**config.mk**
```make
export PLATFORM = ihp-sg13g2
export DESIGN_NAME = ysyx_22040237_ifu_mc
export DESIGN_NICKNAME = d
export VERILOG_FILES = /design/src/rtl/ysyx_22040237_pkg.sv /design/src/rtl/ysyx_22040237_sync_fifo.sv /design/src/rtl/ysyx_22040237_ifu_mc.sv
export SDC_FILE = /design/constraint.sdc
export NUM_CORES = 1
export LEC_CHECK = 0
export ABC_CLOCK_PERIOD_IN_PS = 4400
export BUFFER_PORTS_ARGS = -buffer_cell sg13g2_buf_2
export CAP_MARGIN = 20
export CORE_ASPECT_RATIO = 1.2
export CORE_MARGIN = 20
export CORE_UTILIZATION = 30
export CTS_CLUSTER_DIAMETER = 40
export DETAILED_ROUTE_END_ITERATION = 6
export PLACE_DENSITY = 0.54
export SKIP_LAST_GASP = 1
export SLEW_MARGIN = 20
export SYNTH_ARGS = -nofsm -noshare
export SYNTH_HDL_FRONTEND = slang
export SYNTH_SLANG_ARGS = --single-unit
```
**constraint.sdc**
```tcl
create_clock -name clk -period 4.4 [get_ports clk]
set_input_delay 0.88 -clock clk [delete_from_list [all_inputs] [get_ports clk]]
set_output_delay 0.88 -clock clk [all_outputs]
set_load 0.01 [all_outputs]
```
**src/rtl/ysyx_22040237_pkg.sv**
```systemverilog
`default_nettype none
// ysyx_22040237_pkg: shared widths, reset PC, fetch FSM states and FIFO entry layout
// for the multi-cycle IFU (optional misalign check: YSYX_22040237_IFU_MISALIGN_CHK_EN).
package ysyx_22040237_pkg;

  localparam int          REG_WIDTH  = 64;
  localparam int          INST_WIDTH = 32;
  localparam logic [63:0] RESET_PC   = 64'h8000_0000;

  typedef enum logic [1:0] {
    IFU_REQ  = 2'd0,
    IFU_WAIT = 2'd1,
    IFU_DROP = 2'd2
  } ifu_state_e;

  typedef struct packed {
    logic [REG_WIDTH-1:0]  pc;
    logic [INST_WIDTH-1:0] inst;
    logic                  misalign;
  } ifu_entry_t;

  // Pick the 32-bit word of a fetched doubleword addressed by pc[2].
  function automatic logic [31:0] sel_half(input logic [63:0] data, input logic upper);
    return upper ? data[63:32] : data[31:0];
  endfunction

endpackage
`default_nettype wire

```
**src/rtl/ysyx_22040237_sync_fifo.sv**
```systemverilog
`default_nettype none
// ysyx_22040237_sync_fifo: power-of-two synchronous FIFO with flush and occupancy count.
// A push into a full FIFO is accepted when a pop happens in the same cycle.
module ysyx_22040237_sync_fifo #(
  parameter int WIDTH = 8,
  parameter int DEPTH = 2,
  localparam int AW   = (DEPTH > 1) ? $clog2(DEPTH) : 1
) (
  input  logic             clk,
  input  logic             rst,
  input  logic             flush,
  input  logic             push,
  input  logic [WIDTH-1:0] push_data,
  input  logic             pop,
  output logic [WIDTH-1:0] head,
  output logic             empty,
  output logic [AW:0]      count
);

  localparam logic [AW:0] FULL_CNT = DEPTH[AW:0];

  logic [WIDTH-1:0] mem [DEPTH];
  logic [AW-1:0]    wr_ptr;
  logic [AW-1:0]    rd_ptr;
  logic [AW:0]      cnt;
  logic             do_push;
  logic             do_pop;

  assign do_pop  = pop && (cnt != '0);
  assign do_push = push && ((cnt != FULL_CNT) || do_pop);

  always_ff @(posedge clk or negedge rst) begin
    if (!rst) begin
      wr_ptr <= '0;
      rd_ptr <= '0;
      cnt    <= '0;
      for (int i = 0; i < DEPTH; i++) begin
        mem[i] <= '0;
      end
    end else if (flush) begin
      wr_ptr <= '0;
      rd_ptr <= '0;
      cnt    <= '0;
    end else begin
      if (do_push) begin
        mem[wr_ptr] <= push_data;
        wr_ptr      <= wr_ptr + 1'b1;
      end
      if (do_pop) begin
        rd_ptr <= rd_ptr + 1'b1;
      end
      cnt <= cnt + {{AW{1'b0}}, do_push} - {{AW{1'b0}}, do_pop};
    end
  end

  assign head  = mem[rd_ptr];
  assign empty = (cnt == '0);
  assign count = cnt;

endmodule
`default_nettype wire

```
**src/rtl/ysyx_22040237_ifu_mc.sv**
```systemverilog
`default_nettype none
// ysyx_22040237_ifu_mc: multi-cycle fetch unit, one outstanding request, buffered output.
// Define YSYX_22040237_IFU_MISALIGN_CHK_EN to flag misaligned PCs instead of fetching.
module ysyx_22040237_ifu_mc #(
  parameter int                   REG_WIDTH  = ysyx_22040237_pkg::REG_WIDTH,
  parameter int                   INST_WIDTH = ysyx_22040237_pkg::INST_WIDTH,
  parameter int                   BUF_DEPTH  = 2,
  parameter logic [REG_WIDTH-1:0] RESET_PC   = REG_WIDTH'(ysyx_22040237_pkg::RESET_PC)
) (
  input  logic                  clk,
  input  logic                  rst,
  input  logic                  redirect_valid,
  input  logic [REG_WIDTH-1:0]  redirect_pc,
  output logic                  mem_req_valid,
  input  logic                  mem_req_ready,
  output logic [REG_WIDTH-1:0]  mem_req_addr,
  input  logic                  mem_resp_valid,
  input  logic [63:0]           mem_resp_data,
  output logic                  out_valid,
  input  logic                  out_ready,
  output logic [REG_WIDTH-1:0]  out_pc,
  output logic [INST_WIDTH-1:0] out_inst,
  output logic                  out_misalign
);

  import ysyx_22040237_pkg::*;

  localparam int CW = $clog2(BUF_DEPTH) + 1;
`ifdef YSYX_22040237_IFU_MISALIGN_CHK_EN
  localparam int ENTRY_W = REG_WIDTH + INST_WIDTH + 1;
`else
  localparam int ENTRY_W = REG_WIDTH + INST_WIDTH;
`endif

  ifu_state_e            state;
  ifu_state_e            state_nxt;
  logic [REG_WIDTH-1:0]  pc;
  logic [REG_WIDTH-1:0]  pc_nxt;
  logic                  push;
  logic                  pop;
  logic                  empty;
  logic [CW-1:0]         count;
  logic [ENTRY_W-1:0]    push_data;
  logic [ENTRY_W-1:0]    head;
  logic [INST_WIDTH-1:0] entry_inst;
  logic                  has_slot;
  logic                  req_fire;

  // The push slot is reserved before issue, so a response can never meet a full FIFO.
  assign has_slot     = (count < CW'(BUF_DEPTH));
  assign req_fire     = mem_req_valid && mem_req_ready;
  assign mem_req_addr = {pc[REG_WIDTH-1:3], 3'b000};

`ifdef YSYX_22040237_IFU_MISALIGN_CHK_EN
  logic mis_flag;
  logic mis_flag_nxt;
  logic mis_pc;
  logic entry_mis;

  assign mis_pc        = (pc[1:0] != 2'b00);
  assign mem_req_valid = rst && (state == IFU_REQ) && has_slot && !mis_flag && !mis_pc;
  assign push_data     = {pc, entry_inst, entry_mis};
  assign out_misalign  = head[0];

  always_ff @(posedge clk or negedge rst) begin
    if (!rst) begin
      mis_flag <= 1'b0;
    end else begin
      mis_flag <= mis_flag_nxt;
    end
  end
`else
  assign mem_req_valid = rst && (state == IFU_REQ) && has_slot;
  assign push_data     = {pc, entry_inst};
  assign out_misalign  = 1'b0;
`endif

  always_ff @(posedge clk or negedge rst) begin
    if (!rst) begin
      state <= IFU_REQ;
      pc    <= RESET_PC;
    end else begin
      state <= state_nxt;
      pc    <= pc_nxt;
    end
  end

  always_comb begin
    state_nxt  = state;
    pc_nxt     = pc;
    push       = 1'b0;
    entry_inst = INST_WIDTH'(sel_half(mem_resp_data, pc[2]));
`ifdef YSYX_22040237_IFU_MISALIGN_CHK_EN
    entry_mis    = 1'b0;
    mis_flag_nxt = mis_flag;
`endif

    case (state)
      IFU_REQ: begin
`ifdef YSYX_22040237_IFU_MISALIGN_CHK_EN
        // A misaligned pc yields one flagged entry and then parks until redirected.
        if (!mis_flag && mis_pc && has_slot) begin
          push         = 1'b1;
          entry_inst   = '0;
          entry_mis    = 1'b1;
          mis_flag_nxt = 1'b1;
        end else if (req_fire) begin
          state_nxt = IFU_WAIT;
        end
`else
        if (req_fire) begin
          state_nxt = IFU_WAIT;
        end
`endif
      end
      IFU_WAIT: begin
        if (mem_resp_valid) begin
          push      = 1'b1;
          pc_nxt    = pc + REG_WIDTH'(4);
          state_nxt = IFU_REQ;
        end
      end
      IFU_DROP: begin
        if (mem_resp_valid) begin
          state_nxt = IFU_REQ;
        end
      end
      default: begin
        state_nxt = IFU_REQ;
      end
    endcase

    // Redirect wins over everything; an accepted or pending request must drain in DROP.
    if (redirect_valid) begin
      push   = 1'b0;
      pc_nxt = redirect_pc;
`ifdef YSYX_22040237_IFU_MISALIGN_CHK_EN
      mis_flag_nxt = 1'b0;
`endif
      if (state == IFU_REQ) begin
        state_nxt = req_fire ? IFU_DROP : IFU_REQ;
      end else begin
        state_nxt = mem_resp_valid ? IFU_REQ : IFU_DROP;
      end
    end
  end

  assign pop       = out_valid && out_ready;
  assign out_valid = !empty;
  assign out_pc    = head[ENTRY_W-1 -: REG_WIDTH];
  assign out_inst  = head[ENTRY_W-REG_WIDTH-1 -: INST_WIDTH];

  ysyx_22040237_sync_fifo #(
    .WIDTH (ENTRY_W),
    .DEPTH (BUF_DEPTH)
  ) u_fifo (
    .clk       (clk),
    .rst       (rst),
    .flush     (redirect_valid),
    .push      (push),
    .push_data (push_data),
    .pop       (pop),
    .head      (head),
    .empty     (empty),
    .count     (count)
  );

endmodule
`default_nettype wire

```
## Word-level counts from Yosys, hierarchy flattened

Cells that the tools add are included.

- Input port bits: 134
- Word-level logic and storage cells: 69
- Register bits after elaboration: 262

- Muxes and demuxes: 25
- Add/subtract/negate cells: 5
- Equality and inequality tests: 5
- Bitwise gates (word level): 3
- Reductions and logical operators: 20
- Order comparisons: 4

Operator list:

| operator | count |
|---|---|
| 96-bit two-way mux | 4 |
| 192-bit bitwise mux | 1 |
| 64-bit two-way mux | 3 |
| 96-bit demux with 1-bit select | 1 |
| 64-bit by 3-bit adder with 64-bit output (second input constant) | 1 |
| 32-bit two-way mux | 1 |
| 2-bit two-way mux | 7 |
| 2-bit nonzero test | 5 |
| 1-bit logical AND | 7 |
| 1-bit two-way mux | 7 |
| 2-bit AND reduction | 3 |
| 2-bit greater-or-equal comparator (second input constant) | 2 |
| 2-bit zero test | 2 |
| 1-bit NOT with 2-bit output | 2 |
| 2-bit one-hot mux with 2 select lines | 1 |
| 3-bit by 1-bit inequality test with 1-bit output (second input constant) | 1 |
| 3-bit inequality test (second input constant) | 1 |
| 1-bit adder (second input constant) | 2 |
| 2-bit by 1-bit adder with 2-bit output | 1 |
| 2-bit by 1-bit == test with 1-bit output (second input constant) | 1 |
| 2-bit == test (second input constant) | 1 |
| 2-bit by 1-bit < comparator with 1-bit output (second input constant) | 1 |
| 2-bit < comparator (second input constant) | 1 |
| 2-bit inequality test (second input constant) | 1 |
| 5 further kinds | 5 |

## Logic depth before layout (Yosys ltp)

- Depth after elaboration: 9
- Depth in mapped cells: 10
- Mapped depth without buffers: 6

## Modules after synthesis

A second synthesis with hierarchy kept.

- Cell total of the unflattened synthesis: 1152
- Area total of the unflattened synthesis: 24330.6 um^2

Modules (own cells, without submodules):

| module | instances | area each (um^2) | cells an instance | seq. area each (um^2) |
|---|---|---|---|---|
| ysyx_22040237_sync_fifo | 1 | 15783.5 | 542 | 9601.8 |
| ysyx_22040237_ifu_mc | 1 | 8547.1 | 610 | 3233.3 |

## Least setup slack after synthesis

No wires, ideal clock.

- Path kind: in2out
- Start: input port rst
- End: output port mem_req_valid
- Setup slack: 2.369 ns
- Arrival time: 1.151 ns
- Cell stages on the path: 2
- Cell sequence: inv_1 -> nor4_1

- Longest elaborated chain between the ends: 2

RTL lines:

| element | line | RTL |
|---|---|---|
| from (decl) | ysyx_22040237_ifu_mc.sv:11 | `input logic rst,` |
| 1-bit logical AND (2 in a row) | ysyx_22040237_ifu_mc.sv:73 | `assign mem_req_valid = rst && (state == IFU_REQ) && has_slot;` |
| to (decl) | ysyx_22040237_ifu_mc.sv:14 | `output logic mem_req_valid,` |

No other way between the ends.

## Final worst setup path

Same ends and word-level chain as after synthesis.

==> flow_summary.yaml <==
outcome:
  outcome: "complete, no violations"
synth:
  synth_seq_cells: 262
  postSynthAreaPerCell_sq_um: 19.8
  synthFlopType: "dfrbpq_1"
  synth_top_area_share_pct: 55.0
  ys_types: 32
  syn_inst: 1181
  yosys.area_share.simple_pct: 11.0
  synth_comb_area_leader: "multiplexers"
  yosys.area.top_type: "dfrbpq_1"
  synth_xor_area_share_pct: 3.92
  synth_compound_area_share_pct: 6.53
  yosysSeqAreaShare_pct: 55.0
  synth_area_sq_um: 23300
  yosys_warnings: 1
  synthTopCellsByArea: "dfrbpq_1 55%, mux2_1 18%, o21ai_1 3.9%"
  synth.mux.area_fraction_pct: 17.6
die:
  start_util_pct: 30.3
  die_h_um: 346
  well_tap_count: 0
  fp-row-count: 80
  die_area_sq_um: 102000
  ios: 297
  chipWidth_um: 295
  core_area_sq_um: 76900
global_route:
  grt_pass1_wl_um: 80100
  grt_usage_pct: 6.89
  use_metal3_pct: 11.4
  grt_use_metal2_pct: 16.6
  grt_max_degree: 9
  antenna_found_initial: 0
  grt_pass1_vias: 10300
  top_usage_layer: "Metal2"
  grt_overflow: 0
  grt_util_metal4_pct: 0
clock_tree:
  cts.clk_slew.worst_paths_ps: 20
  postCtsHoldBufs: 0
  cts_buffers: 63
  post-cts-setup-buffers: 0
  cts-root-buf: "buf_16"
  ctsResizeCount: 0
  cts_tree: "built"
  clk_latency_ps: 290
  h-tree-depth: 3
  clock_path_buffers: 3
  cts_sinks: 262
critical_path:
  worstSetupEndpoint: "mem_req_valid"
  r2r_end: "pc[56]"
  r2r_slack_ps: 2240
  cp-startpoint: "rst"
  end_kind: "primary output"
  arrival_ps: 1690
  worstSetupPathType: "primary input to primary output"
  cp.required_ps: 3520
  cp_max_fo: 8
  reg2reg_from: "pc[13]"
  critPathLaunchType: "primary input"
  reg2reg_depth: 7
timing:
  drv_fanout: 0
  hold_viol: 0
  timing.hold.ws_ps: 280
  worst_slew_pin_slew_ps: 641
  setup_violations: 0
  tns_ps: 0
  slew_headroom_pct: 74.4
  clock_skew_ps: 8.80
  min_period_ps: 2570
  worst_slack_ps: 1830
  drv_slew: 0
  fin_crit_sh_pct: 58.4
  rsz0062_at_grt: "no"
  fmax_ghz: 0.389
layout:
  stdcell_count: 1562
  nFillCells: 4707
  final_cell_mix: "294 x buf_2, 262 x dfrbpq_1, 226 x mux2_1"
  area_delta_synth_final_pct: 25.3
  final_nets: 1654
  drive_above_1_share_pct: 25.9
  final_common_cell: "buf_2"
  antennaDiodeCount: 0
  fin_util_pct: 38.0
detailed_routing:
  drtIter0Drc: 283
  routedWlPerCell_um: 34.6
  via_per_inst: 6.02
  drc: 0
  routed-via-count: 9407
  first_pass_iters: 4
  antenna_left: 0
  wl_um: 54100
placed_design:
  dp_slack_ps: 1430
  dp_hpwl_um: 42400
  numPlacedInstances: 1455
  port_buffers: 292
  place_congestion: 0.554
hold_path:
  hold_class: "register to register"
  hp-start: "u_fifo.mem[3]"
power_and_ir_drop:
  ir_worst_vdd_v: 0.00355
  cellLeakagePower_uw: 3.20
  pwr_density_cell_nw_per_um2: 285
job:
  drv_cap: 0
==> worst min-delay path by stage <==
stage / endpoint / slack, ps / cells after the start
final: u_fifo.mem[3] / 280 / 2
after global routing: u_fifo.mem[9] / 290 / 2
after CTS: u_fifo.mem[19] / 280 / 2
after detailed placement: u_fifo.mem[19] / 280 / 2
after global placement: u_fifo.mem[13] / 270 / 2
after floorplan: u_fifo.mem[0] / 260 / 2
==> cell type report <==
cell class,count,area (sq um),share of cell area [%]
inverter,8,43.5,0.149
timing repair buffer,429,3650,12.5
clock inverter,27,216,0.738
multi-input combinational,752,9120,31.2
tie,4,29.0,0.0992
clock buffer,80,3370,11.5
sequential,262,12800,43.9
==> sequential cells by signal, summed over array words and instances, names as in the netlist <==
signal and cells:
u_fifo.count 2, state 2, u_fifo.wr_ptr 1, pc 64, u_fifo.mem 192, u_fifo.rd_ptr 1
==> stage by stage <==
step	power [uW]	area (sq um)
finish	8350	29300
global route	8610	29300
CTS	8410	29300
detailed placement	4940	25700
global placement	4940	25700
floorplan	4430	23400
==> Yosys cell counts, drive strengths merged, types with 5 or more instances <==
master  instances
nor4           13
nor2           43
nor2b           5
nand3          22
mux2          226
inv             8
o21ai         100
buf           158
xor2           31
nor3           16
dfrbpq        262
nand2         123
nand4          17
xnor2          32
a21oi          68
and2           39
==> layer usage <==
metal | share of wire, % | wire, um
Metal5 | 0 | 0
Metal4 | 0.50 | 273
Metal3 | 46 | 25200
Metal2 | 53 | 28700
==> worst max-delay path: stages <==
cell    delay, ps
buf_2         140
inv_1         120
nor4_1        350
buf_2         190
==> logic make-up after synthesis <==
| family | count (synthesis) |
|---|---|
| xor gates and xnor gates | 63 |
| DFF | 262 |
| muxes | 226 |
| other | 1 |
| and+or+nand+nor | 295 |
| buffers and inverters | 166 |
| AOI/OAI and AO/OA | 168 |
==> power by group <==
| part | switching [uW] | internal (uW) |
|---|---|---|
| logic | 451 | 531 |
| registers | 176 | 3740 |
| clock network | 973 | 2470 |
| total | 1600 | 6740 |
Note: power is estimated with default switching activity, not from simulation.
